The PDK used here is IHP SG13G2 with a modified .lib file: the timing, capacitance and power values were changed, while the .lef, .gds and wire RC files are unchanged. All results below are for the modified .lib, and differ from what the original PDK gives.

--- src/rtl/contador_tempo.sv ---
// ---------------------------------------------------------------------------
// contador_tempo
//
// Stopwatch time base and BCD counter. Sits right after the stopwatch state
// machine and turns its estado/contando/enable outputs into six BCD digits
// (MM:SS.CC) for the display decoder.
//
//   - A prescaler divides clk down to a 1 centisecond tick while contando=1.
//   - The tick drives a BCD cascade: cent_u, cent_d, seg_u, seg_d, min_u, min_d.
//   - A separate bank of display registers follows the internal count while
//     enable=1 and freezes while enable=0 (split / lap). Time keeps running
//     underneath a frozen display.
//
// Parameters
//   CLK_HZ   input clock frequency in Hz
//   TICK_HZ  count rate in Hz (100 -> one tick per centisecond)
//
// Ports
//   clk       in   1  system clock, rising edge
//   reset     in   1  asynchronous reset, active low
//   estado    in   3  FSM state: 0 inicio, 1 contar, 2 pausar, 3 parar
//   contando  in   1  1 = time advances
//   enable    in   1  1 = display follows internal count, 0 = display frozen
//   cent_u    out  4  BCD centiseconds units (0-9)
//   cent_d    out  4  BCD centiseconds tens  (0-9)
//   seg_u     out  4  BCD seconds units      (0-9)
//   seg_d     out  4  BCD seconds tens       (0-5)
//   min_u     out  4  BCD minutes units      (0-9)
//   min_d     out  4  BCD minutes tens       (0-5)
//   estouro   out  1  one-cycle pulse when the count wraps 59:59.99 -> 00:00.00
// ---------------------------------------------------------------------------
module contador_tempo #(
  parameter int CLK_HZ  = 50_000_000,
  parameter int TICK_HZ = 100
) (
  input  logic       clk,
  input  logic       reset,
  input  logic [2:0] estado,
  input  logic       contando,
  input  logic       enable,
  output logic [3:0] cent_u,
  output logic [3:0] cent_d,
  output logic [3:0] seg_u,
  output logic [3:0] seg_d,
  output logic [3:0] min_u,
  output logic [3:0] min_d,
  output logic       estouro
);

  // Clock cycles per tick; must be at least 2.
  localparam int DIV   = CLK_HZ / TICK_HZ;
  localparam int DIV_W = $clog2(DIV);

  localparam logic [DIV_W-1:0] DIV_LAST = DIV_W'(DIV - 1);
  localparam logic [DIV_W-1:0] DIV_ONE  = DIV_W'(1);

  localparam logic [3:0] NINE = 4'd9;
  localparam logic [3:0] FIVE = 4'd5;
  localparam logic [3:0] ONE  = 4'd1;

  localparam logic [2:0] ESTADO_INICIO = 3'd0;

  logic [DIV_W-1:0] div_cnt;
  logic             tick;
  logic             sync_clear;

  // Internal (always running) digits
  logic [3:0] int_cent_u;
  logic [3:0] int_cent_d;
  logic [3:0] int_seg_u;
  logic [3:0] int_seg_d;
  logic [3:0] int_min_u;
  logic [3:0] int_min_d;

  // Next-state of the internal digits
  logic [3:0] nxt_cent_u;
  logic [3:0] nxt_cent_d;
  logic [3:0] nxt_seg_u;
  logic [3:0] nxt_seg_d;
  logic [3:0] nxt_min_u;
  logic [3:0] nxt_min_d;
  logic       wrap_all;

  // Stopped in the initial state means "zero everything"; this wins over
  // counting and over a frozen display.
  assign sync_clear = (estado == ESTADO_INICIO) && !contando;

  // The >= compare makes an out-of-range prescaler value recover on the
  // next tick instead of running through the whole counter width.
  assign tick = contando && (div_cnt >= DIV_LAST);

  // Prescaler. It only moves while contando=1, so the phase of the next
  // tick survives a pause or stop.
  always_ff @(posedge clk or negedge reset) begin
    if (!reset) begin
      div_cnt <= '0;
    end else if (sync_clear) begin
      div_cnt <= '0;
    end else if (contando) begin
      if (div_cnt >= DIV_LAST) begin
        div_cnt <= '0;
      end else begin
        div_cnt <= div_cnt + DIV_ONE;
      end
    end
  end

  // BCD carry chain. Each digit only moves when every lower digit is at its
  // maximum. The "< limit" tests also push any illegal value back to 0 with
  // a carry, so a digit can never sit outside its BCD range.
  always_comb begin
    nxt_cent_u = int_cent_u;
    nxt_cent_d = int_cent_d;
    nxt_seg_u  = int_seg_u;
    nxt_seg_d  = int_seg_d;
    nxt_min_u  = int_min_u;
    nxt_min_d  = int_min_d;
    wrap_all   = 1'b0;

    if (tick) begin
      if (int_cent_u < NINE) begin
        nxt_cent_u = int_cent_u + ONE;
      end else begin
        nxt_cent_u = '0;
        if (int_cent_d < NINE) begin
          nxt_cent_d = int_cent_d + ONE;
        end else begin
          nxt_cent_d = '0;
          if (int_seg_u < NINE) begin
            nxt_seg_u = int_seg_u + ONE;
          end else begin
            nxt_seg_u = '0;
            if (int_seg_d < FIVE) begin
              nxt_seg_d = int_seg_d + ONE;
            end else begin
              nxt_seg_d = '0;
              if (int_min_u < NINE) begin
                nxt_min_u = int_min_u + ONE;
              end else begin
                nxt_min_u = '0;
                if (int_min_d < FIVE) begin
                  nxt_min_d = int_min_d + ONE;
                end else begin
                  nxt_min_d = '0;
                  wrap_all  = 1'b1;
                end
              end
            end
          end
        end
      end
    end
  end

  // Internal count registers plus the overflow pulse. estouro is loaded in
  // the same edge that writes 00:00.00, so it is high exactly for the cycle
  // in which the wrapped value first appears internally.
  always_ff @(posedge clk or negedge reset) begin
    if (!reset) begin
      int_cent_u <= '0;
      int_cent_d <= '0;
      int_seg_u  <= '0;
      int_seg_d  <= '0;
      int_min_u  <= '0;
      int_min_d  <= '0;
      estouro    <= 1'b0;
    end else if (sync_clear) begin
      int_cent_u <= '0;
      int_cent_d <= '0;
      int_seg_u  <= '0;
      int_seg_d  <= '0;
      int_min_u  <= '0;
      int_min_d  <= '0;
      estouro    <= 1'b0;
    end else begin
      int_cent_u <= nxt_cent_u;
      int_cent_d <= nxt_cent_d;
      int_seg_u  <= nxt_seg_u;
      int_seg_d  <= nxt_seg_d;
      int_min_u  <= nxt_min_u;
      int_min_d  <= nxt_min_d;
      estouro    <= wrap_all;
    end
  end

  // Display registers. They copy the current internal digits (one cycle
  // behind the count) while enable=1 and hold otherwise. Because they load
  // the internal value directly, releasing a split jumps straight to the
  // live time with no intermediate values.
  always_ff @(posedge clk or negedge reset) begin
    if (!reset) begin
      cent_u <= '0;
      cent_d <= '0;
      seg_u  <= '0;
      seg_d  <= '0;
      min_u  <= '0;
      min_d  <= '0;
    end else if (sync_clear) begin
      cent_u <= '0;
      cent_d <= '0;
      seg_u  <= '0;
      seg_d  <= '0;
      min_u  <= '0;
      min_d  <= '0;
    end else if (enable) begin
      cent_u <= int_cent_u;
      cent_d <= int_cent_d;
      seg_u  <= int_seg_u;
      seg_d  <= int_seg_d;
      min_u  <= int_min_u;
      min_d  <= int_min_d;
    end
  end

endmodule

--- config.mk ---
export PLATFORM = ihp-sg13g2
export DESIGN_NAME = contador_tempo
export DESIGN_NICKNAME = d
export VERILOG_FILES = /design/src/rtl/contador_tempo.sv
export SDC_FILE = /design/constraint.sdc
export NUM_CORES = 1
export LEC_CHECK = 0
export BUFFER_PORTS_ARGS = -buffer_cell sg13g2_buf_4
export CAP_MARGIN = 0
export CELL_PAD_IN_SITES_DETAIL_PLACEMENT = 1
export CELL_PAD_IN_SITES_GLOBAL_PLACEMENT = 2
export CORE_MARGIN = 24
export CORE_UTILIZATION = 23
export CTS_CLUSTER_DIAMETER = 200
export CTS_CLUSTER_SIZE = 6
export DETAILED_ROUTE_END_ITERATION = 8
export LIB_FILES = /design/modified/sg13g2_stdcell_typ_1p20V_25C.lib
export PLACE_DENSITY = 0.55
export SETUP_SLACK_MARGIN = 0.15
export SLEW_MARGIN = 0
export SYNTH_ARGS = -nofsm -noshare
export SYNTH_HDL_FRONTEND = slang
export SYNTH_SLANG_ARGS = --single-unit
--- constraint.sdc ---
create_clock -name clk -period 0.8 [get_ports clk]
set_clock_uncertainty 0.05 [all_clocks]
set_input_delay 0.04 -clock clk [delete_from_list [all_inputs] [get_ports clk]]
set_output_delay 0.04 -clock clk [all_outputs]
set_load 0.01 [all_outputs]
--- ihp-sg13g2_excerpts/config.mk ---
# From ihp-sg13g2/config.mk (excerpt)
# A value set with ?= is a default, which the design's own settings replace.
export DONT_USE_CELLS += \
sg13g2_lgcp_1 \
sg13g2_sighold \
sg13g2_slgcp_1 \
sg13g2_dfrbp_2
export CORE_MARGIN ?= 17.5
export PLACE_DENSITY ?= 0.65
export MIN_ROUTING_LAYER    ?= Metal2
export MAX_ROUTING_LAYER    ?= Metal5
--- ihp-sg13g2_excerpts/tech.lef ---
# From ihp-sg13g2/lef/sg13g2_tech.lef (excerpt)
LAYER Metal2
  TYPE ROUTING ;
  DIRECTION VERTICAL ;
  PITCH 0.48 ;
  WIDTH 0.20 ;
END Metal2
LAYER Metal3
  TYPE ROUTING ;
  DIRECTION HORIZONTAL ;
  PITCH 0.42 ;
  WIDTH 0.20 ;
END Metal3
LAYER Metal4
  TYPE ROUTING ;
  DIRECTION VERTICAL ;
  PITCH 0.48 ;
  WIDTH 0.20 ;
END Metal4
LAYER Metal5
  TYPE ROUTING ;
  DIRECTION HORIZONTAL ;
  PITCH 0.42 ;
  WIDTH 0.20 ;
END Metal5
# From ihp-sg13g2/lef/sg13g2_stdcell.lef (excerpt)
SITE CoreSite
  CLASS CORE ;
  SIZE 0.48 BY 3.78 ;
END CoreSite
--- ihp-sg13g2_excerpts/setRC.tcl ---
# From ihp-sg13g2/setRC.tcl (excerpt)
# Resistance in kohm and capacitance in pF, per um of wire. Final timing uses extracted values instead.
set_layer_rc -layer Metal2 -resistance 2.53519E-03 -capacitance 1.69121E-04
set_layer_rc -layer Metal3 -resistance 1.54329E-03 -capacitance 1.82832E-04
set_layer_rc -layer Metal4 -resistance 6.31424E-04 -capacitance 1.66454E-04
set_layer_rc -layer Metal5 -resistance 6.84051E-04 -capacitance 8.57431E-05
set_wire_rc -signal -resistance 2.07259E-03 -capacitance 1.73072E-04
set_wire_rc -clock -resistance 2.48603E-03 -capacitance 1.44812E-04
--- ihp-sg13g2_excerpts/modified/cells.lib ---
/* modified .lib (not the original values) */
/* Excerpt of the modified library that the flow read. It holds, for a selection of cell families,
   the type with the most total area after synthesis of run 1. Some cells of the worst setup path
   after synthesis of run 1 are included. Some of that path's arcs have their delay table, with only
   the index points near the path's slews and loads. Further tables are examples, with their first
   few index points only. Everything else is left out. */
/* /design/modified/sg13g2_stdcell_typ_1p20V_25C.lib (modified) */
library (sg13g2_stdcell_typ_1p20V_25C) {
  delay_model : table_lookup;
  capacitive_load_unit (1,pf);
  leakage_power_unit : "1pW";
  time_unit : "1ns";
  voltage_unit : "1V";
  input_threshold_pct_fall : 50;
  input_threshold_pct_rise : 50;
  nom_voltage : 1.2;
  output_threshold_pct_fall : 50;
  output_threshold_pct_rise : 50;
  slew_lower_threshold_pct_fall : 20;
  slew_lower_threshold_pct_rise : 20;
  slew_upper_threshold_pct_fall : 80;
  slew_upper_threshold_pct_rise : 80;
  power_lut_template (POWER_7x7ds1) {
    variable_1 : input_transition_time;
    variable_2 : total_output_net_capacitance;
  }
  lu_table_template (TIMING_DELAY_7x7ds1) {
    variable_1 : input_net_transition;
    variable_2 : total_output_net_capacitance;
  }
  power_lut_template (passive_POWER_7x1ds1) {
    variable_1 : input_transition_time;
  }
  cell (sg13g2_a21oi_1) {
    area : 9.072;
    cell_leakage_power : 127.069;
    pin (Y) {
      direction : "output";
      function : "!((A1*A2)+B1)";
      internal_power () {
        related_pin : "B1";
        rise_power (POWER_7x7ds1) {
          index_1 ("0.0186, 0.0966");
          index_2 ("0.001, 0.0234, 0.039");
          values ( \
            "0.0025355, 0.00304138, 0.00299471", \
            "0.00246829, 0.00276001, 0.00281431" \
          );
        }
      }
    }
    pin (A1) {
      direction : "input";
      capacitance : 0.0022303;
      rise_capacitance : 0.00220958;
      fall_capacitance : 0.00225102;
    }
    pin (A2) {
      direction : "input";
      capacitance : 0.00225662;
      rise_capacitance : 0.00229091;
      fall_capacitance : 0.00222234;
    }
    pin (B1) {
      direction : "input";
      capacitance : 0.00212993;
      rise_capacitance : 0.00218211;
      fall_capacitance : 0.00207776;
    }
  }
  cell (sg13g2_a21oi_2) {
    area : 14.5152;
    pin (Y) {
      direction : "output";
      function : "!((A1*A2)+B1)";
      timing () {
        related_pin : "A2";
        timing_sense : negative_unate;
        timing_type : combinational;
        cell_rise (TIMING_DELAY_7x7ds1) {
          index_1 ("0.0186, 0.0966");
          index_2 ("0.001, 0.0468");
          values ( \
            "0.0326371, 0.118863", \
            "0.0502711, 0.140068" \
          );
        }
      }
    }
    pin (A1) {
      direction : "input";
      capacitance : 0.00430165;
      rise_capacitance : 0.004261;
      fall_capacitance : 0.00434229;
    }
    pin (A2) {
      direction : "input";
      capacitance : 0.00449941;
      rise_capacitance : 0.00456681;
      fall_capacitance : 0.00443201;
    }
    pin (B1) {
      direction : "input";
      capacitance : 0.00417368;
      rise_capacitance : 0.00427842;
      fall_capacitance : 0.00406893;
    }
  }
  cell (sg13g2_and2_1) {
    area : 9.072;
    cell_leakage_power : 210.543;
    pin (X) {
      direction : "output";
      function : "(A*B)";
      timing () {
        related_pin : "A";
        timing_sense : positive_unate;
        timing_type : combinational;
        cell_rise (TIMING_DELAY_7x7ds1) {
          index_1 ("0.0186, 0.0966");
          index_2 ("0.001, 0.0234, 0.039");
          values ( \
            "0.0351377, 0.0715935, 0.0947561", \
            "0.0521982, 0.0891699, 0.112292" \
          );
        }
      }
    }
    pin (A) {
      direction : "input";
      capacitance : 0.00195777;
      rise_capacitance : 0.00195916;
      fall_capacitance : 0.00195637;
    }
    pin (B) {
      direction : "input";
      capacitance : 0.00195281;
      rise_capacitance : 0.00199391;
      fall_capacitance : 0.00191171;
    }
  }
  cell (sg13g2_buf_1) {
    area : 7.2576;
    cell_leakage_power : 174.301;
    pin (X) {
      direction : "output";
      function : "A";
      timing () {
        related_pin : "A";
        timing_sense : positive_unate;
        timing_type : combinational;
        cell_rise (TIMING_DELAY_7x7ds1) {
          index_1 ("0.0186, 0.0966, 0.174");
          index_2 ("0.001, 0.0234, 0.039");
          values ( \
            "0.0293235, 0.0680358, 0.0937457", \
            "0.0489548, 0.0880445, 0.113796", \
            "0.0612349, 0.10076, 0.126462" \
          );
        }
      }
    }
    pin (A) {
      direction : "input";
      capacitance : 0.00158437;
      rise_capacitance : 0.00160491;
      fall_capacitance : 0.00156383;
    }
  }
  cell (sg13g2_dfrbpq_1) {
    area : 48.9888;
    cell_leakage_power : 827.036;
    pin (Q) {
      direction : "output";
      function : "IQ";
      timing () {
        related_pin : "CLK";
        timing_sense : non_unate;
        timing_type : rising_edge;
        cell_rise (TIMING_DELAY_7x7ds1) {
          index_1 ("0.0186, 0.0966");
          index_2 ("0.001, 0.0234");
          values ( \
            "0.135991, 0.192754", \
            "0.168678, 0.225941" \
          );
        }
      }
    }
    pin (CLK) {
      direction : "input";
      capacitance : 0.00196647;
      rise_capacitance : 0.00210824;
      fall_capacitance : 0.00180108;
      internal_power () {
        rise_power (passive_POWER_7x1ds1) {
          index_1 ("0.0186, 0.0966, 0.174");
          values ( \
            "0.0162388, 0.0156709, 0.0157097" \
          );
        }
      }
    }
    pin (D) {
      direction : "input";
      capacitance : 0.00100793;
      rise_capacitance : 0.00100077;
      fall_capacitance : 0.0010151;
    }
    pin (RESET_B) {
      direction : "input";
      capacitance : 0.00361153;
      rise_capacitance : 0.00361858;
      fall_capacitance : 0.00360565;
    }
    ff (IQ,IQN) {
      clear : "RESET_B'";
      clocked_on : "CLK";
      next_state : "D";
    }
  }
  cell (sg13g2_inv_1) {
    area : 5.4432;
    cell_leakage_power : 51.0326;
    pin (Y) {
      direction : "output";
      function : "!(A)";
      timing () {
        related_pin : "A";
        timing_sense : negative_unate;
        timing_type : combinational;
        cell_rise (TIMING_DELAY_7x7ds1) {
          index_1 ("0.0186, 0.0966, 0.174");
          index_2 ("0.001, 0.0234, 0.039");
          values ( \
            "0.0123388, 0.0509381, 0.0768822", \
            "0.0239, 0.0764274, 0.103405", \
            "0.0296756, 0.096618, 0.126742" \
          );
        }
      }
    }
    pin (A) {
      direction : "input";
      capacitance : 0.00197854;
      rise_capacitance : 0.00201425;
      fall_capacitance : 0.00194284;
    }
  }
  cell (sg13g2_mux2_1) {
    area : 18.144;
    cell_leakage_power : 428.63;
    pin (X) {
      direction : "output";
      function : "(!S*A0)+(S*A1)";
      timing () {
        related_pin : "A0";
        timing_sense : positive_unate;
        timing_type : combinational;
        cell_rise (TIMING_DELAY_7x7ds1) {
          index_1 ("0.0186, 0.0966");
          index_2 ("0.001, 0.0234, 0.039");
          values ( \
            "0.0707639, 0.134018, 0.173778", \
            "0.102573, 0.166126, 0.205972" \
          );
        }
      }
    }
    pin (A0) {
      direction : "input";
      capacitance : 0.00272494;
      rise_capacitance : 0.00276655;
      fall_capacitance : 0.00268332;
    }
    pin (A1) {
      direction : "input";
      capacitance : 0.00282692;
      rise_capacitance : 0.00286836;
      fall_capacitance : 0.00278547;
    }
    pin (S) {
      direction : "input";
      capacitance : 0.0049493;
      rise_capacitance : 0.00499466;
      fall_capacitance : 0.00490395;
    }
  }
  cell (sg13g2_nand2_1) {
    area : 7.2576;
    cell_leakage_power : 66.6214;
    pin (Y) {
      direction : "output";
      function : "!(A*B)";
      internal_power () {
        related_pin : "B";
        rise_power (POWER_7x7ds1) {
          index_1 ("0.0186, 0.0966, 0.174");
          index_2 ("0.001, 0.0234, 0.039");
          values ( \
            "0.00191815, 0.00206323, 0.00203896", \
            "0.00176814, 0.00192937, 0.00193448", \
            "0.00188254, 0.00186873, 0.00190522" \
          );
        }
      }
    }
    pin (A) {
      direction : "input";
      capacitance : 0.00202015;
      rise_capacitance : 0.00204935;
      fall_capacitance : 0.00199095;
    }
    pin (B) {
      direction : "input";
      capacitance : 0.00208468;
      rise_capacitance : 0.00216722;
      fall_capacitance : 0.00200214;
    }
  }
  cell (sg13g2_nand4_1) {
    area : 10.8864;
    pin (Y) {
      direction : "output";
      function : "!(A*B*C*D)";
      timing () {
        related_pin : "B";
        timing_sense : negative_unate;
        timing_type : combinational;
        cell_fall (TIMING_DELAY_7x7ds1) {
          index_1 ("0.0186, 0.0966");
          index_2 ("0.001, 0.0234, 0.039");
          values ( \
            "0.0598275, 0.209326, 0.312087", \
            "0.0815678, 0.236229, 0.339494" \
          );
        }
      }
    }
    pin (A) {
      direction : "input";
      capacitance : 0.00200972;
      rise_capacitance : 0.00203173;
      fall_capacitance : 0.00198771;
    }
    pin (B) {
      direction : "input";
      capacitance : 0.00210724;
      rise_capacitance : 0.00217489;
      fall_capacitance : 0.00203958;
    }
    pin (C) {
      direction : "input";
      capacitance : 0.00212035;
      rise_capacitance : 0.00219689;
      fall_capacitance : 0.0020438;
    }
    pin (D) {
      direction : "input";
      capacitance : 0.00209954;
      rise_capacitance : 0.00218489;
      fall_capacitance : 0.00201419;
    }
  }
  cell (sg13g2_nor3_1) {
    area : 9.072;
    cell_leakage_power : 93.1824;
    pin (Y) {
      direction : "output";
      function : "!(A+B+C)";
    }
    pin (A) {
      direction : "input";
      capacitance : 0.00286043;
      rise_capacitance : 0.00282162;
      fall_capacitance : 0.00289923;
    }
    pin (B) {
      direction : "input";
      capacitance : 0.00287115;
      rise_capacitance : 0.00286202;
      fall_capacitance : 0.00288029;
    }
    pin (C) {
      direction : "input";
      capacitance : 0.00275382;
      rise_capacitance : 0.00282737;
      fall_capacitance : 0.00268027;
    }
  }
  cell (sg13g2_nor4_2) {
    area : 21.7728;
    pin (Y) {
      direction : "output";
      function : "!(A+B+C+D)";
      timing () {
        related_pin : "C";
        timing_sense : negative_unate;
        timing_type : combinational;
        cell_rise (TIMING_DELAY_7x7ds1) {
          index_1 ("0.0966, 0.174, 0.3294");
          index_2 ("0.001, 0.0468");
          values ( \
            "0.0748573, 0.255209", \
            "0.085202, 0.270996", \
            "0.10004, 0.302985" \
          );
        }
      }
    }
    pin (A) {
      direction : "input";
      capacitance : 0.00547094;
      rise_capacitance : 0.00540773;
      fall_capacitance : 0.00553413;
    }
    pin (B) {
      direction : "input";
      capacitance : 0.0054313;
      rise_capacitance : 0.00541482;
      fall_capacitance : 0.00544778;
    }
    pin (C) {
      direction : "input";
      capacitance : 0.00538846;
      rise_capacitance : 0.00541514;
      fall_capacitance : 0.00536177;
    }
    pin (D) {
      direction : "input";
      capacitance : 0.00525727;
      rise_capacitance : 0.00543275;
      fall_capacitance : 0.0050818;
    }
  }
  cell (sg13g2_o21ai_1) {
    area : 9.072;
    cell_leakage_power : 146.902;
    pin (Y) {
      direction : "output";
      function : "!((A1+A2)*B1)";
      timing () {
        related_pin : "A1";
        timing_sense : negative_unate;
        timing_type : combinational;
        cell_rise (TIMING_DELAY_7x7ds1) {
          index_1 ("0.0186, 0.0966");
          index_2 ("0.001, 0.0234");
          values ( \
            "0.0360944, 0.120759", \
            "0.0514881, 0.138257" \
          );
        }
      }
    }
    pin (A1) {
      direction : "input";
      capacitance : 0.00232637;
      rise_capacitance : 0.00239028;
      fall_capacitance : 0.00226245;
    }
    pin (A2) {
      direction : "input";
      capacitance : 0.00230501;
      rise_capacitance : 0.002434;
      fall_capacitance : 0.00217603;
    }
    pin (B1) {
      direction : "input";
      capacitance : 0.00221464;
      rise_capacitance : 0.00227674;
      fall_capacitance : 0.00215255;
    }
  }
  cell (sg13g2_or2_1) {
    area : 9.072;
    pin (X) {
      direction : "output";
      function : "(A+B)";
      timing () {
        related_pin : "B";
        timing_sense : positive_unate;
        timing_type : combinational;
        cell_fall (TIMING_DELAY_7x7ds1) {
          index_1 ("0.0186, 0.0966");
          index_2 ("0.001, 0.0234");
          values ( \
            "0.0602114, 0.105556", \
            "0.0825839, 0.128535" \
          );
        }
      }
    }
    pin (A) {
      direction : "input";
      capacitance : 0.00244406;
      rise_capacitance : 0.00243471;
      fall_capacitance : 0.00245341;
    }
    pin (B) {
      direction : "input";
      capacitance : 0.00227415;
      rise_capacitance : 0.00232547;
      fall_capacitance : 0.00222282;
    }
  }
  cell (sg13g2_or4_1) {
    area : 14.5152;
    cell_leakage_power : 172.512;
    pin (X) {
      direction : "output";
      function : "(A+B+C+D)";
    }
    pin (A) {
      direction : "input";
      capacitance : 0.00256197;
      rise_capacitance : 0.00257501;
      fall_capacitance : 0.00254893;
    }
    pin (B) {
      direction : "input";
      capacitance : 0.00247218;
      rise_capacitance : 0.00250693;
      fall_capacitance : 0.00243744;
    }
    pin (C) {
      direction : "input";
      capacitance : 0.00243975;
      rise_capacitance : 0.00249022;
      fall_capacitance : 0.00238929;
    }
    pin (D) {
      direction : "input";
      capacitance : 0.00235847;
      rise_capacitance : 0.0024617;
      fall_capacitance : 0.00225523;
    }
  }
  cell (sg13g2_tielo) {
    area : 7.2576;
    cell_leakage_power : 60.1619;
    pin (L_LO) {
      direction : "output";
      function : "0";
    }
  }
  cell (sg13g2_xor2_1) {
    area : 14.5152;
    cell_leakage_power : 306.796;
    pin (X) {
      direction : "output";
      function : "(A^B)";
      timing () {
        related_pin : "A";
        timing_sense : non_unate;
        timing_type : combinational;
        cell_rise (TIMING_DELAY_7x7ds1) {
          index_1 ("0.0186, 0.0966, 0.174");
          index_2 ("0.001, 0.0234");
          values ( \
            "0.0334739, 0.10868", \
            "0.0497836, 0.127547", \
            "0.0597645, 0.143429" \
          );
        }
      }
    }
    pin (A) {
      direction : "input";
      capacitance : 0.00459622;
      rise_capacitance : 0.00465092;
      fall_capacitance : 0.0045415;
    }
    pin (B) {
      direction : "input";
      capacitance : 0.00410849;
      rise_capacitance : 0.00417342;
      fall_capacitance : 0.00404356;
    }
  }
}
Results with the modified .lib:
* After elaboration in Yosys (flattened, before gate mapping)
Index checks and enable logic that the tools add are counted.
** Word-level totals
- Flip-flop bits (word level) :: 68
- Bits in latches :: 0
- Memory bits (writable) :: 0
- Bits in read-only memories :: 0
- Bits of input ports :: 7
- Output and inout bits :: 25
- Logic and storage cells :: 101
- Memories kept :: 0
** Operators by class
- Add/subtract/negate cells :: 7
- $mul :: 0
- Divide/modulo/power cells :: 0
- Order comparisons :: 7
- Eq/ne operators :: 5
- Shift-type cells :: 0
- Muxes and demuxes :: 56
- Bitwise logic cells :: 0
- Reduce and logical (&&, ||, !) cells :: 12
** Operators by type and width (count)
- two-way mux 4 bit :: 45
- two-way mux 19 bit :: 3
- adder 4 x 1 -> 4 bit, second input constant :: 6
- adder 19 x 1 -> 19 bit, second input constant :: 1
- greater-or-equal comparator 19 bit, second input constant :: 1
- < comparator 4 bit, second input constant :: 4
- != test 2 bit, second input constant :: 5
- < comparator 4 x 3 -> 1 bit, second input constant :: 2
- two-way mux 1 bit :: 8
- AND reduction 6 bit :: 1
- nonzero test 2 bit :: 3
- AND reduction 5 bit :: 1
- AND reduction 4 bit :: 1
- zero test 3 bit :: 1
- AND reduction 3 bit :: 1
- logical AND 1 bit :: 2
- AND reduction 2 bit :: 1
- zero test 1 bit :: 1

* Depth between registers and ports, before layout
Gate-level depths: netlist of run 1.
- Word-level depth :: 9
- Mapped depth :: 8
- Gate-level depth less buffers :: 5

* Worst setup path after synthesis of run 1
OpenSTA, ideal clock, no wires.
- Kind :: register to register
- From :: register div_cnt[5]
- To :: register div_cnt[18]
- Setup time :: 0.101 ns
- Arrival :: 0.698 ns
- Data required time :: 0.649 ns
- Path slack :: -0.050 ns
- Stages on the path, launching flop included :: 6
- Buffers on the path :: 0
- Period minus slack after synthesis :: 0.850 ns
- Path through :: dfrbpq_1 > nand4_1 > nor4_2 > nand4_1 > or2_1 > a21oi_2
** On the way
- Cells in the longest elaborated chain, start to end :: 4
- Elaborated cells on any way between the ends :: 5
- Those cells by class :: add/sub (1); order compare (1); mux (3)
** RTL lines
- start, declared :: RTL line 63 : logic [DIV_W-1:0] div_cnt;
- start signal, assigned :: RTL line 103 : div_cnt <= div_cnt + DIV_ONE;
- adder 19 x 1 -> 19 bit or greater-or-equal comparator 19 bit (tied branches) :: RTL line 103, 100
- two-way mux 19 bit * :: RTL line 100 : if (div_cnt >= DIV_LAST) begin
- two-way mux 19 bit * :: RTL line 99 : end else if (contando) begin
- two-way mux 19 bit * :: RTL line 97 : end else if (sync_clear) begin
Mark *: on every way between the ends. The rest lies on a longest branch, timed or not. The select of a mux whose other input is x is not followed.
A chain may end at the register's enable or synchronous reset.

* Worst setup path in the final report of run 1
- From :: register div_cnt[15]
- To :: register int_cent_d[0]
** On the way
- Cells in the longest elaborated chain, start to end :: 4
** RTL lines
- greater-or-equal comparator 19 bit :: RTL line 90 : assign tick = contando && (div_cnt >= DIV_LAST);
- logical AND 1 bit :: RTL line 90
- nonzero test 2 bit (no line)
- AND reduction 2 bit (no line)
- end signal, assigned :: RTL line 177 : int_cent_d <= nxt_cent_d;
- end, declared :: RTL line 69 : logic [3:0] int_cent_d;
No other way between the ends.

* Use of the excerpt's cells after synthesis of run 1
** Cells by type
- dfrbpq_1 :: count 64, total area 3135.3 um2
- a21oi_1 :: count 42, total area 381.0 um2
- nand2_1 :: count 45, total area 326.6 um2
- o21ai_1 :: count 31, total area 281.2 um2
- nand4_1 :: count 17, total area 185.1 um2
- buf_1 :: count 22, total area 159.7 um2
- nor3_1 :: count 17, total area 154.2 um2
- inv_1 :: count 16, total area 87.1 um2
- or4_1 :: count 6, total area 87.1 um2
- xor2_1 :: count 6, total area 87.1 um2
- and2_1 :: count 8, total area 72.6 um2
- mux2_1 :: count 3, total area 54.4 um2
- or2_1 :: count 5, total area 45.4 um2
- nor4_2 :: count 1, total area 21.8 um2
- a21oi_2 :: count 1, total area 14.5 um2
- tielo :: count 1, total area 7.3 um2
- types not in the excerpt (15) :: count 105, total area 1043.2 um2
- all cells :: count 390, total area 6143.5 um2

* Worst setup path after synthesis of run 1, arc by arc
OpenSTA, ideal clock, no wires.
** Start of the path
- Kind :: register to register
- Clock arrival at the launching flip-flop :: 0.0000 ns
** Arc by arc
- dfrbpq_1 :: timing arc CLK -> Q, edges rise -> rise, input slew 0.0000 ns, fanout 6, load capacitance 0.0137 pF, cell delay 0.1602 ns
- nand4_1 :: timing arc B -> Y, edges rise -> fall, input slew 0.0572 ns, fanout 4, load capacitance 0.0136 pF, cell delay 0.1558 ns
- nor4_2 :: timing arc C -> Y, edges fall -> rise, input slew 0.1541 ns, fanout 6, load capacitance 0.0131 pF, cell delay 0.1312 ns
- nand4_1 :: timing arc C -> Y, edges rise -> fall, input slew 0.1173 ns, fanout 2, load capacitance 0.0063 pF, cell delay 0.1286 ns
- or2_1 :: timing arc B -> X, edges fall -> fall, input slew 0.0940 ns, fanout 1, load capacitance 0.0044 pF, cell delay 0.0889 ns
- a21oi_2 :: timing arc A2 -> Y, edges fall -> rise, input slew 0.0234 ns, fanout 1, load capacitance 0.0010 pF, cell delay 0.0337 ns
** End of the path
- Arrival :: 0.6984 ns
- Data required time :: 0.6489 ns
- Path slack :: -0.0495 ns

Results with the modified .lib:
==> out/results.md, run 1 <==
| Result | This run |
| --- | --- |
| Outcome | finished, violations left |
| Violations in the final reports | fanout limit, setup timing |
| Average wire length per cell after detail routing | 25.2 um |
| Sequential share of the synthesized area | 0.510 |
| Crit. Startpoint | div_cnt[15]$_DFFE_PN0P_ |
| Placement-stage cell area | 7350 um^2 |
| End of the worst register-to-register path | int_cent_d[0]$_DFFE_PN0P_ |
| Most numerous cell types in the synthesized netlist | dfrbpq_1, nand2_1, a21oi_1 |
| P_leak | 1170 nW |
| Max_cap viols | 0 |
| Arrival time of the worst setup path | 0.82 ns |
| Later-pin clock latency in the skew report | 0.14 ns |
| Net count reported at finish | 565 |
| Type of element capturing the critical path | flip-flop |
| Mapped Cells | 390 |
| Startpoint type of the worst setup path | flip-flop |
| Finish-stage setup viols | 28 |
| Pwr/cell area | 1250 nW/um^2 |
| Number of top-level design ports | 32 |
| TritonCTS clock tree | built |
| Minimum hold slack | 0.0581 ns |
| Ys flop type | dfrbpq_1 |
| Routed wire length | 14400 um |
| Buffer levels on the longest clock path | 2 |
| Initial cell density of the core | 0.237 |
| Worst Path Max Fanout | 6 |
| Crit path setup slack, layout | -0.0389 ns |
| # rows | 42 |
| Buffer type at the clock tree root | buf_8 |
| Max Freq | 1190 MHz |
| Max-slew headroom at the worst pin | 0.919 |
| Shortest period the worst path allows | 0.839 ns |
| Overflow left after global routing | 0 |
| Synth warn | 1 |
| RSZ-0062 raised after global routing | yes |
| Power consumption | 11.2 mW |
| Post-route antenna net violation count | 0 |
| Final estimated routing congestion in global placement | 0.493 |
| Post-detailed-route via-to-cell ratio | 5.90 |
| Cell taking the most area after synthesis | dfrbpq_1 |
| Core ar. | 25900 um^2 |
| Tap cells | 0 |
| Post-Syn Area per Cell | 15.8 um^2 |
| Synth-to-Final Area Change | 44.9% |
| Number of iterations in the first detailed-routing pass | 4 |
| Number of global-route vias before repair | 3588 |
| Global-route usage over all layers | 0.0444 |
| First-iteration detailed-routing DRC count | 118 |
| Least-Margin Pin Slew | 0.202 ns |
| Global-route wire length before repair | 23100 um |
| Initial antenna violation count | 0 |
| Tcrit/Tclk final | 1.05 |
| Peak supply drop | 0.0125 V |
| Largest cells by area after synthesis | dfrbpq_1, a21oi_1, nand2_1, o21ai_1, nand2b_1 |
| Num CTS Buffers | 17 |
| Tightest Hold Check Type | primary input to flip-flop |
| DP Wirelength | 11000 um |
| Worst R2R Start | div_cnt[15]$_DFFE_PN0P_ |
| Max-fanout violation count | 1 |
| Number of diodes added for antenna fixing | 0 |
| Distinct cell type count after synthesis | 31 |
| Post-Syn Area | 6140 um^2 |
| Area share of the leading cell type in the synthesized netlist | 0.510 |
| Hold Vio Cnt, Final | 0 |
| Via count | 3368 |
| Post-Route Setup TNS | -0.473 ns |
| Data required, critical path | 0.78 ns |
| Clock tree sinks | 64 |
| Port Buffers | 29 |
| End point of the worst hold path | div_cnt[11]$_DFFE_PN0P_ |
| Kind of critical path | flip-flop to flip-flop |
| Vertical die dimension | 211 um |
| Worst Min Path Start | contando |
| Design area | 8900 um^2 |
| Final instance count without filler cells | 571 |
| Fraction of layout instances using a drive strength above 1 | 0.226 |
| Number of register bits inferred by synthesis | 64 |
| Largest net degree at the start of global routing | 17 |
| Area enclosed by the die boundary | 44700 um^2 |
| Pins over their slew limit | 0 |
| Cells after DPL | 511 |
| CTS clock-pin slew for the worst setup and hold paths | 0.01 ns |
| Most common cell in the netlist | dfrbpq_1 |
| DRC violation count after routing | 0 |
| Depth of the worst register-to-register path | 8 |
| Die extent in x | 211 um |
| Depth of the worst hold-timing path | 4 |
| Flop2flop setup slack | -0.04 ns |
| Number of H-tree levels | 4 |
stage by stage:
stage          setup WS, ns   util
3_5_place_dp        -0.0675  0.284
2_1_floorplan       -0.0158      -
3_3_place_gp        -0.0614  0.284
5_1_grt             -0.0989  0.343
4_1_cts             -0.0212  0.331
6_report            -0.0389  0.343
where the power goes:
part	internal [mW]	total, mW	switching, mW
sequential	6.71	6.75	0.0468
clock	2.80	3.75	0.952
combinational	0.360	0.647	0.287
total	9.86	11.2	1.29
logic make-up (layout without fill, tap and decap cells):
group / after synthesis / in the layout / synth area share
xor gates and xnor gates: 7 / 7 / 0.0165
buffers and inverters: 40 / 220 / 0.0431
DFF: 64 / 64 / 0.510
muxes: 3 / 3 / 0.00886
other: 1 / 2 / 0.00118
and+or+nand+nor: 183 / 183 / 0.273
AOI/OAI and AO/OA: 92 / 92 / 0.147
final cells by class:
| class | count | area, um^2 |
|---|---|---|
| Tie cell | 2 | 14.5 |
| Sequential cell | 64 | 3150 |
| Inverter | 16 | 87.1 |
| Clock buffer | 32 | 858 |
| Fill cell | 1850 | 17000 |
| Timing Repair Buffer | 172 | 1860 |
| Multi-Input combinational cell | 285 | 2930 |
layout by cell type, fill, tap and decap left out, types with 3 or more instances in the layout:
cell and instances:
and2_1 8, nor3_2 7, nand2b_1 25, a21o_1 13
nor2_1 15, nand3_1 12, nor2_2 5, nor2b_1 7
buf_16 18, buf_8 17, a21oi_2 11, or4_1 6
o21ai_1 31, buf_2 22, dfrbpq_2 6, buf_1 115
or3_1 3, a21oi_1 32, nor3_1 10, or2_1 5
inv_1 16, nand2_1 42, nand2_2 3, mux2_1 3
dfrbpq_1 58, nor4_2 6, xor2_1 6, nor4_1 4
nand4_1 17, buf_4 30
worst max path at each step:
| stage | slack [ns] | cells past startpoint | to |
|---|---|---|---|
| 2_1_floorplan | -0.02 | 5 | div_cnt[18]$_DFFE_PN0P_ |
| 3_3_place_gp | -0.06 | 6 | int_min_d[0]$_DFFE_PN0P_ |
| 3_5_place_dp | -0.07 | 7 | int_seg_d[1]$_DFFE_PN0P_ |
| 4_1_cts | -0.02 | 9 | div_cnt[14]$_DFFE_PN0P_ |
| 5_1_grt | -0.1 | 9 | div_cnt[17]$_DFFE_PN0P_ |
| 6_report | -0.04 | 8 | int_cent_d[0]$_DFFE_PN0P_ |
registers in the layout (all words and copies together), names as in the netlist, 4 cells and up:
name        cells
int_cent_d      4
cent_d          4
div_cnt        19
min_u           4
int_min_u       4
int_seg_u       4
int_cent_u      4
seg_u           4
cent_u          4
worst max-delay path: stages, from the launching register on:
cell,delay [ns]
dfrbpq_1,0.15
and4_1,0.09
nand4_1,0.08
buf_2,0.05
a21o_2,0.10
buf_1,0.04
buf_4,0.05
or3_1,0.09
a21oi_2,0.04
metal layers:
metal	GRT usage	routed length [um]
Metal2	0.105	7450
Metal3	0.0755	6680
Metal4	0	270
Metal5	0	0
timing repair:
item / 4_1_cts / 5_1_grt
setup endpoints to repair: 42 / 42
setup buffers: 15 / 11
pin swaps: 30 / 26
resized for setup: 34 / 29
hold buffers: 2 / 0
endpoints found under the hold margin: 3 / 0
No activity file was read; power rests on OpenSTA's default activity.
==> inputs of run 2 (changes only) <==
--- a/config.mk
+++ b/config.mk
@@ -11,6 +11,7 @@
 export CELL_PAD_IN_SITES_GLOBAL_PLACEMENT = 2
 export CORE_MARGIN = 24
 export CORE_UTILIZATION = 23
+export CTS_BUF_LIST = sg13g2_buf_4 sg13g2_buf_8
 export CTS_CLUSTER_DIAMETER = 200
 export CTS_CLUSTER_SIZE = 6
 export DETAILED_ROUTE_END_ITERATION = 8
Results with the modified .lib:
==> run 2 against run 1 <==
The flow still finishes with violations (fanout limit, setup timing). Clock power decreased by 41%. First-iteration DRC count up 9.3%. Hold slack got worse by 0.030 ns. Power is 13% lower. Global-route usage is 0.090 points higher. Sequential cell count did not move. Largest power group unchanged.
==> out/results.md, run 2 (same netlist as run 1, synthesis figures left out) <==
| Result | This run | Delta |
| --- | --- | --- |
| Startpoint type of the worst setup path | flip-flop | unchanged |
| Clock tree sinks | 64 | unchanged |
| Switching power share of the total | 0.123 | was 0.115 |
| # rows | 42 | unchanged |
| Final instance count without filler cells | 583 | was 571 |
| Number of top-level design ports | 32 | unchanged |
| Finish-stage setup viols | 34 | was 28 |
| TritonCTS clock tree | built | unchanged |
| Reg with most FFs | div_cnt | unchanged |
| Pins over their slew limit | 0 | unchanged |
| Post-route antenna net violation count | 0 | unchanged |
| Placement-stage cell area | 7350 um^2 | unchanged |
| Least-Margin Pin Slew | 0.215 ns | was 0.202 ns |
| Pwr/cell area | 1130 nW/um^2 | was 1250 nW/um^2 |
| Design area | 8640 um^2 | was 8900 um^2 |
| Number of iterations in the first detailed-routing pass | 4 | unchanged |
| Filler Cell Count | 1874 | was 1850 |
| Number of global-route vias before repair | 3680 | was 3588 |
| Max-slew headroom at the worst pin | 0.914 | was 0.919 |
| Power consumption | 9.75 mW | was 11.2 mW |
| Kind of critical path | flip-flop to flip-flop | unchanged |
| Die extent in x | 211 um | unchanged |
| Outcome | finished, violations left | unchanged |
| Global-route wire length before repair | 23600 um | was 23100 um |
| Port Buffers | 29 | unchanged |
| Vertical die dimension | 211 um | unchanged |
| DP Wirelength | 11000 um | unchanged |
| Routed wire length | 15000 um | was 14400 um |
| Post-detailed-route via-to-cell ratio | 5.83 | was 5.90 |
| Cells after DPL | 511 | unchanged |
| Register share of total power | 0.693 | was 0.606 |
| Multi-input gate area in the final layout | 2940 um^2 | was 2930 um^2 |
| Average wire length per cell after detail routing | 25.7 um | was 25.2 um |
| Shortest period the worst path allows | 0.895 ns | was 0.839 ns |
| Synth-to-Final Area Change | 40.6% | was 44.9% |
| Utilization after layout | 0.333 | was 0.343 |
| Peak supply drop | 0.0124 V | was 0.0125 V |
| Buffer levels on the longest clock path | 2 | unchanged |
| Via count | 3399 | was 3368 |
| Max-fanout violation count | 1 | unchanged |
| Largest register FFs | 19 | unchanged |
| P_leak | 1170 nW | about the same |
| Number of H-tree levels | 4 | unchanged |
| Most frequent cells in the layout | buf_1, dfrbpq_1, nand2_1, buf_8, a21oi_1 | was buf_1, dfrbpq_1, nand2_1, a21oi_1, o21ai_1 |
| Hold Vio Cnt, Final | 0 | unchanged |
| Data required, critical path | 0.76 ns | was 0.78 ns |
| DP Worst Slack | -0.0675 ns | unchanged |
| Final estimated routing congestion in global placement | 0.493 | unchanged |
| Arrival time of the worst setup path | 0.85 ns | was 0.82 ns |
| Portion of total power attributed to combinational logic | 0.078 | was 0.058 |
| Num CTS Buffers | 17 | unchanged |
| Tcrit/Tclk final | 1.12 | was 1.05 |
| Type of element capturing the critical path | flip-flop | unchanged |
| Post-Route Setup TNS | -0.748 ns | was -0.473 ns |
| Overflow left after global routing | 0 | unchanged |
| RSZ-0062 raised after global routing | yes | unchanged |
| Core ar. | 25900 um^2 | unchanged |
| Relative contribution of the clock network to total power | 0.229 | was 0.336 |
| Internal power component | 8.56 mW | was 9.86 mW |
| Most common cell after layout, fill and taps aside | buf_1 | unchanged |
| Fraction of layout instances using a drive strength above 1 | 0.226 | about the same |
| Initial cell density of the core | 0.237 | unchanged |
| Crit. Startpoint | div_cnt[0]$_DFFE_PN0P_ | was div_cnt[15]$_DFFE_PN0P_ |
| Area taken by flip-flops and latches | 3150 um^2 | about the same |
| Number of diodes added for antenna fixing | 0 | unchanged |
| Initial antenna violation count | 0 | unchanged |
| CTS clock-pin slew for the worst setup and hold paths | 0.02 ns | was 0.01 ns |
| Later-pin clock latency in the skew report | 0.11 ns | was 0.14 ns |
| Net count reported at finish | 577 | was 565 |
| Global-route usage over all layers | 0.0453 | was 0.0444 |
| Switching power of the nets | 1.20 mW | was 1.29 mW |
| Crit path setup slack, layout | -0.0952 ns | was -0.0389 ns |
| Area enclosed by the die boundary | 44700 um^2 | unchanged |
| Violations in the final reports | fanout limit, setup timing | unchanged |
| Number of hold-repair buffers added at the cts stage | 0 | was 2 |
| DRC violation count after routing | 0 | unchanged |
| Max_cap viols | 0 | unchanged |
| Tightest Hold Check Type | primary input to asynchronous set/reset pin | was primary input to flip-flop |
| Worst Path Max Fanout | 2 | was 6 |
| Buffer type at the clock tree root | buf_8 | unchanged |
| Tap cells | 0 | unchanged |
| Worst R2R Start | div_cnt[0]$_DFFE_PN0P_ | was div_cnt[15]$_DFFE_PN0P_ |
| Minimum hold slack | 0.0284 ns | was 0.0581 ns |
| Max Freq | 1120 MHz | was 1190 MHz |
| First-iteration detailed-routing DRC count | 129 | was 118 |
| Largest net degree at the start of global routing | 17 | unchanged |
==> run 2: metal layers <==
layer   share of wire  wire length [um]  global-route usage  up-vias
Metal1              -                 -                   -     1794
Metal2           0.54              8110               0.109     1585
Metal3           0.45              6760              0.0755       20
Metal4         0.0095               142                   0        0
Metal5              0                 0                   0        -
==> run 2: final timing paths <==
check / cells after the start / slack, ns / to
setup / recovery: 16 / -0.1 / div_cnt[1]$_DFFE_PN0P_
hold / removal: 1 / 0.03 / int_cent_u[2]$_DFFE_PN0P_
setup reg to reg: 16 / -0.1 / div_cnt[1]$_DFFE_PN0P_
hold reg to reg: 2 / 0.18 / cent_d[0]$_DFFE_PN0P_
max in group asynchronous: 3 / 0.41 / div_cnt[18]$_DFFE_PN0P_
min in group clk: 3 / 0.03 / seg_u[3]$_DFFE_PN0P_
==> run 2: what timing repair did <==
action | in CTS | in global routing
setup buffers | 27 | 13
setup endpoints to repair | 42 | 42
gates resized for setup | 35 | 35
pin swaps | 41 | 20
==> run 2: worst max-delay path, stage by stage, from the launching register on <==
cell and delay, ns:
dfrbpq_1 0.15, buf_2 0.04, buf_1 0.03, buf_1 0.03, buf_1 0.03, buf_1 0.04
buf_1 0.03, buf_1 0.03, buf_1 0.03, buf_1 0.04, buf_1 0.05, buf_1 0.04
buf_1 0.04, buf_2 0.04, nand2_2 0.03, xor2_1 0.05, nor2_1 0.03
==> run 2: power groups by stage <==
stage          sequential [mW]  clock [mW]  combinational [mW]
3_5_place_dp              6.78           0               0.539
4_1_cts                   6.75        2.30               0.649
3_3_place_gp              6.78           0               0.523
6_report                  6.76        2.23               0.761
2_1_floorplan             6.80           0               0.274
5_1_grt                   6.76        2.46               0.835
==> run 2: cell type report <==
| type | instances | area share |
|---|---|---|
| clock buffers | 17 | 0.0464 |
| inverters | 16 | 0.0101 |
| clock inverters | 15 | 0.00945 |
| repair buffers | 184 | 0.228 |
| tie cells | 2 | 0.00168 |
| multi-input cells | 285 | 0.340 |
| flip-flops and latches | 64 | 0.365 |
==> inputs of run 3 (changes only) <==
--- a/config.mk
+++ b/config.mk
@@ -5,18 +5,19 @@
 export SDC_FILE = /design/constraint.sdc
 export NUM_CORES = 1
 export LEC_CHECK = 0
+export ABC_AREA = 1
 export BUFFER_PORTS_ARGS = -buffer_cell sg13g2_buf_4
 export CAP_MARGIN = 0
 export CELL_PAD_IN_SITES_DETAIL_PLACEMENT = 1
 export CELL_PAD_IN_SITES_GLOBAL_PLACEMENT = 2
-export CORE_MARGIN = 24
+export CORE_MARGIN = 17
 export CORE_UTILIZATION = 23
 export CTS_BUF_LIST = sg13g2_buf_4 sg13g2_buf_8
 export CTS_CLUSTER_DIAMETER = 200
 export CTS_CLUSTER_SIZE = 6
 export DETAILED_ROUTE_END_ITERATION = 8
 export LIB_FILES = /design/modified/sg13g2_stdcell_typ_1p20V_25C.lib
-export PLACE_DENSITY = 0.55
+export PLACE_DENSITY = 0.56
 export SETUP_SLACK_MARGIN = 0.15
 export SLEW_MARGIN = 0
 export SYNTH_ARGS = -nofsm -noshare
Results with the modified .lib:
==> run 3 against run 2 <==
The run still ends with fanout limit, setup timing unresolved. Combinational power rose to 2.5 times the previous value. Global-route usage rose by 0.32 points. Power grew 24%. Critical path depth increased by 3.
==> out/results.md, run 3 <==
| Result | This run | Delta |
| --- | --- | --- |
| CTS clock-pin slew for the worst setup and hold paths | 0.01 ns | was 0.02 ns |
| Tap cells | 0 | unchanged |
| Synth warn | 1 | unchanged |
| P_leak | 1050 nW | was 1170 nW |
| Most common cell in the netlist | dfrbpq_1 | unchanged |
| Internal power component | 10.2 mW | was 8.56 mW |
| Num CTS Buffers | 17 | unchanged |
| Global-route usage over all layers | 0.0485 | was 0.0453 |
| Crit path setup slack, layout | -0.188 ns | was -0.0952 ns |
| Initial cell density of the core | 0.237 | about the same |
| Number of diodes added for antenna fixing | 0 | unchanged |
| Number of global-route vias before repair | 3142 | was 3680 |
| Kind of critical path | flip-flop to flip-flop | unchanged |
| Distinct cell type count after synthesis | 26 | was 31 |
| Arrival time of the worst setup path | 0.94 ns | was 0.85 ns |
| Overflow left after global routing | 0 | unchanged |
| Vertical die dimension | 189 um | was 211 um |
| Post-detailed-route via-to-cell ratio | 5.40 | was 5.83 |
| Portion of total power attributed to combinational logic | 0.159 | was 0.078 |
| Number of iterations in the first detailed-routing pass | 4 | unchanged |
| Largest cells by area after synthesis | dfrbpq_1, o21ai_1, inv_1, nand3_1, nor2_1 | was dfrbpq_1, a21oi_1, nand2_1, o21ai_1, nand2b_1 |
| Outcome | finished, violations left | unchanged |
| Sequential share of the synthesized area | 0.566 | was 0.510 |
| Synth-to-Final Area Change | 43.3% | was 40.6% |
| Buffer levels on the longest clock path | 2 | unchanged |
| Max-slew headroom at the worst pin | 0.952 | was 0.914 |
| Cells after DPL | 462 | was 511 |
| Mapped Cells | 356 | was 390 |
| Data required, critical path | 0.76 ns | about the same |
| DP Wirelength | 8950 um | was 11000 um |
| Max Freq | 1010 MHz | was 1120 MHz |
| Tightest Hold Check Type | primary input to asynchronous set/reset pin | unchanged |
| Largest register FFs | 19 | unchanged |
| Hold Vio Cnt, Final | 0 | unchanged |
| Relative contribution of the clock network to total power | 0.172 | was 0.229 |
| Area enclosed by the die boundary | 35800 um^2 | was 44700 um^2 |
| Reg with most FFs | div_cnt | unchanged |
| Max-fanout violation count | 1 | unchanged |
| Largest net degree at the start of global routing | 17 | unchanged |
| Fraction of layout instances using a drive strength above 1 | 0.288 | was 0.226 |
| Die extent in x | 189 um | was 211 um |
| Routed wire length | 12200 um | was 15000 um |
| Depth of the worst register-to-register path | 19 | was 16 |
| Worst Path Max Fanout | 4 | was 2 |
| Port Buffers | 29 | unchanged |
| Post-Syn Area per Cell | 15.6 um^2 | was 15.8 um^2 |
| Violations in the final reports | fanout limit, setup timing | unchanged |
| Buffer type at the clock tree root | buf_8 | unchanged |
| Number of H-tree levels | 4 | unchanged |
| Post-route antenna net violation count | 0 | unchanged |
| Pwr/cell area | 1520 nW/um^2 | was 1130 nW/um^2 |
| Initial antenna violation count | 0 | unchanged |
| TritonCTS clock tree | built | unchanged |
| Most frequent cells in the layout | buf_1, dfrbpq_1, inv_1, o21ai_1 | was buf_1, dfrbpq_1, nand2_1, buf_8, a21oi_1 |
| Switching power of the nets | 1.85 mW | was 1.20 mW |
| Peak supply drop | 0.0246 V | was 0.0124 V |
| Final instance count without filler cells | 524 | was 583 |
| Tcrit/Tclk final | 1.23 | was 1.12 |
| Finish-stage setup viols | 38 | was 34 |
| Net count reported at finish | 533 | was 577 |
| # rows | 40 | was 42 |
| Area share of the leading cell type in the synthesized netlist | 0.566 | was 0.510 |
| Switching power share of the total | 0.153 | was 0.123 |
| Type of element capturing the critical path | flip-flop | unchanged |
| Pins over their slew limit | 0 | unchanged |
| Filler Cell Count | 1716 | was 1874 |
| Most numerous cell types in the synthesized netlist | dfrbpq_1, inv_1, o21ai_1 | was dfrbpq_1, nand2_1, a21oi_1 |
| Final estimated routing congestion in global placement | 0.454 | was 0.493 |
| DRC violation count after routing | 0 | unchanged |
| Register share of total power | 0.668 | was 0.693 |
| Number of top-level design ports | 32 | unchanged |
| Core ar. | 23400 um^2 | was 25900 um^2 |
| Via count | 2832 | was 3399 |
| Shortest period the worst path allows | 0.988 ns | was 0.895 ns |
| Average wire length per cell after detail routing | 23.3 um | was 25.7 um |
| Number of register bits inferred by synthesis | 64 | unchanged |
| RSZ-0062 raised after global routing | yes | unchanged |
| Max_cap viols | 0 | unchanged |
| Ys flop type | dfrbpq_1 | unchanged |
| Clock tree sinks | 64 | unchanged |
| First-iteration detailed-routing DRC count | 82 | was 129 |
| Global-route wire length before repair | 19700 um | was 23600 um |
| Later-pin clock latency in the skew report | 0.11 ns | about the same |
| Least-Margin Pin Slew | 0.120 ns | was 0.215 ns |
| DP Worst Slack | -0.164 ns | was -0.0675 ns |
| Startpoint type of the worst setup path | flip-flop | unchanged |
| Cell taking the most area after synthesis | dfrbpq_1 | unchanged |
| Most common cell after layout, fill and taps aside | buf_1 | unchanged |
| Post-Syn Area | 5540 um^2 | was 6140 um^2 |
-- run 3: cell types whose count changed after synthesis, moves of 6 or more --
cell / delta
nand3_1: +18
nand2_1: -20
o21ai_1: +19
nor2b_1: -7
a21oi_1: -19
nand4_1: -14
or4_1: -6
nor4_1: -8
xor2_1: -6
nor2_1: +17
a21o_1: -15
inv_1: +44
buf_1: -12
nand2b_1: -16
-- run 3: worst paths after layout --
| kind | slack [ns] | to | startpoint |
|---|---|---|---|
| setup / recovery | -0.19 | div_cnt[4]$_DFFE_PN0P_ | div_cnt[2]$_DFFE_PN0P_ |
| hold / removal | 0.03 | div_cnt[1]$_DFFE_PN0P_ | reset |
| setup reg to reg | -0.19 | div_cnt[4]$_DFFE_PN0P_ | div_cnt[2]$_DFFE_PN0P_ |
| hold reg to reg | 0.16 | cent_d[0]$_DFFE_PN0P_ | cent_d[0]$_DFFE_PN0P_ |
| max in group asynchronous | 0.45 | cent_d[0]$_DFFE_PN0P_ | reset |
| min in group clk | 0.07 | estouro$_DFF_PN0_ | contando |
-- run 3: layout make-up --
type | count | area (um^2) | share of cell area
inverter | 61 | 374 | 0.0471
multi-input combinational | 218 | 2240 | 0.283
sequential | 64 | 3140 | 0.395
timing repair buffer | 162 | 1770 | 0.223
tie | 2 | 14.5 | 0.00183
clock buffer | 17 | 401 | 0.0505
-- run 3: timing repair --
action,4_1_cts,5_1_grt
gates resized for setup,66,39
endpoints found under the hold margin,2,0
setup buffers,29,15
hold buffers,1,0
setup endpoints to repair,42,42
pin swaps,13,18
-- run 3: routing by layer --
layer,up-vias,track usage,wire (um),share of wire
Metal1,1549,-,-,-
Metal2,1273,0.119,6710,0.55
Metal3,10,0.0796,5480,0.45
Metal4,0,0,21,0.0017
Metal5,-,0,0,0
-- run 3: worst max-delay path: stages (launching register included) --
cell      delay (ns)
dfrbpq_1        0.15
nand2_2         0.05
nor2_2          0.05
buf_1           0.04
buf_1           0.03
buf_1           0.03
buf_1           0.03
buf_1           0.04
buf_1           0.03
buf_1           0.03
buf_1           0.03
buf_1           0.03
buf_1           0.03
buf_1           0.03
buf_1           0.04
buf_1           0.03
buf_1           0.03
buf_2           0.04
xnor2_1         0.03
o21ai_1         0.04
-- run 3: power by group through the flow --
stage / Sequential [mW] / Clock [mW] / Combinational [mW]
2_1_floorplan: 8.10 / 0 / 0.862
5_1_grt: 8.13 / 2.27 / 2.18
3_3_place_gp: 8.07 / 0 / 1.65
3_5_place_dp: 8.09 / 0 / 1.66
6_report: 8.06 / 2.08 / 1.92
4_1_cts: 8.07 / 2.15 / 1.84
-- run 3: per-stage QoR --
step | total power, mW | TNS, ns | hold WS, ns | cell area [um^2] | util
global placement | 9.72 | -2.66 | 0.115 | 6560 | 0.281
finish | 12.1 | -4.52 | 0.0290 | 7930 | 0.340
CTS | 12.1 | -2.47 | 0.0243 | 7590 | 0.325
global route | 12.6 | -7.15 | 0.0237 | 7930 | 0.340
floorplan | 8.96 | -1.03 | 0.0611 | 5590 | -
detailed placement | 9.74 | -4.02 | 0.115 | 6560 | 0.281
-- run 3: kinds of logic after synthesis --
kind of cell              after synthesis  share of synthesized area
other                                   1                    0.00131
DFF                                    64                      0.566
and+or+nand+nor                       139                      0.220
xor gates and xnor gates                6                     0.0157
AOI/OAI and AO/OA                      73                      0.120
buffers and inverters                  73                     0.0777
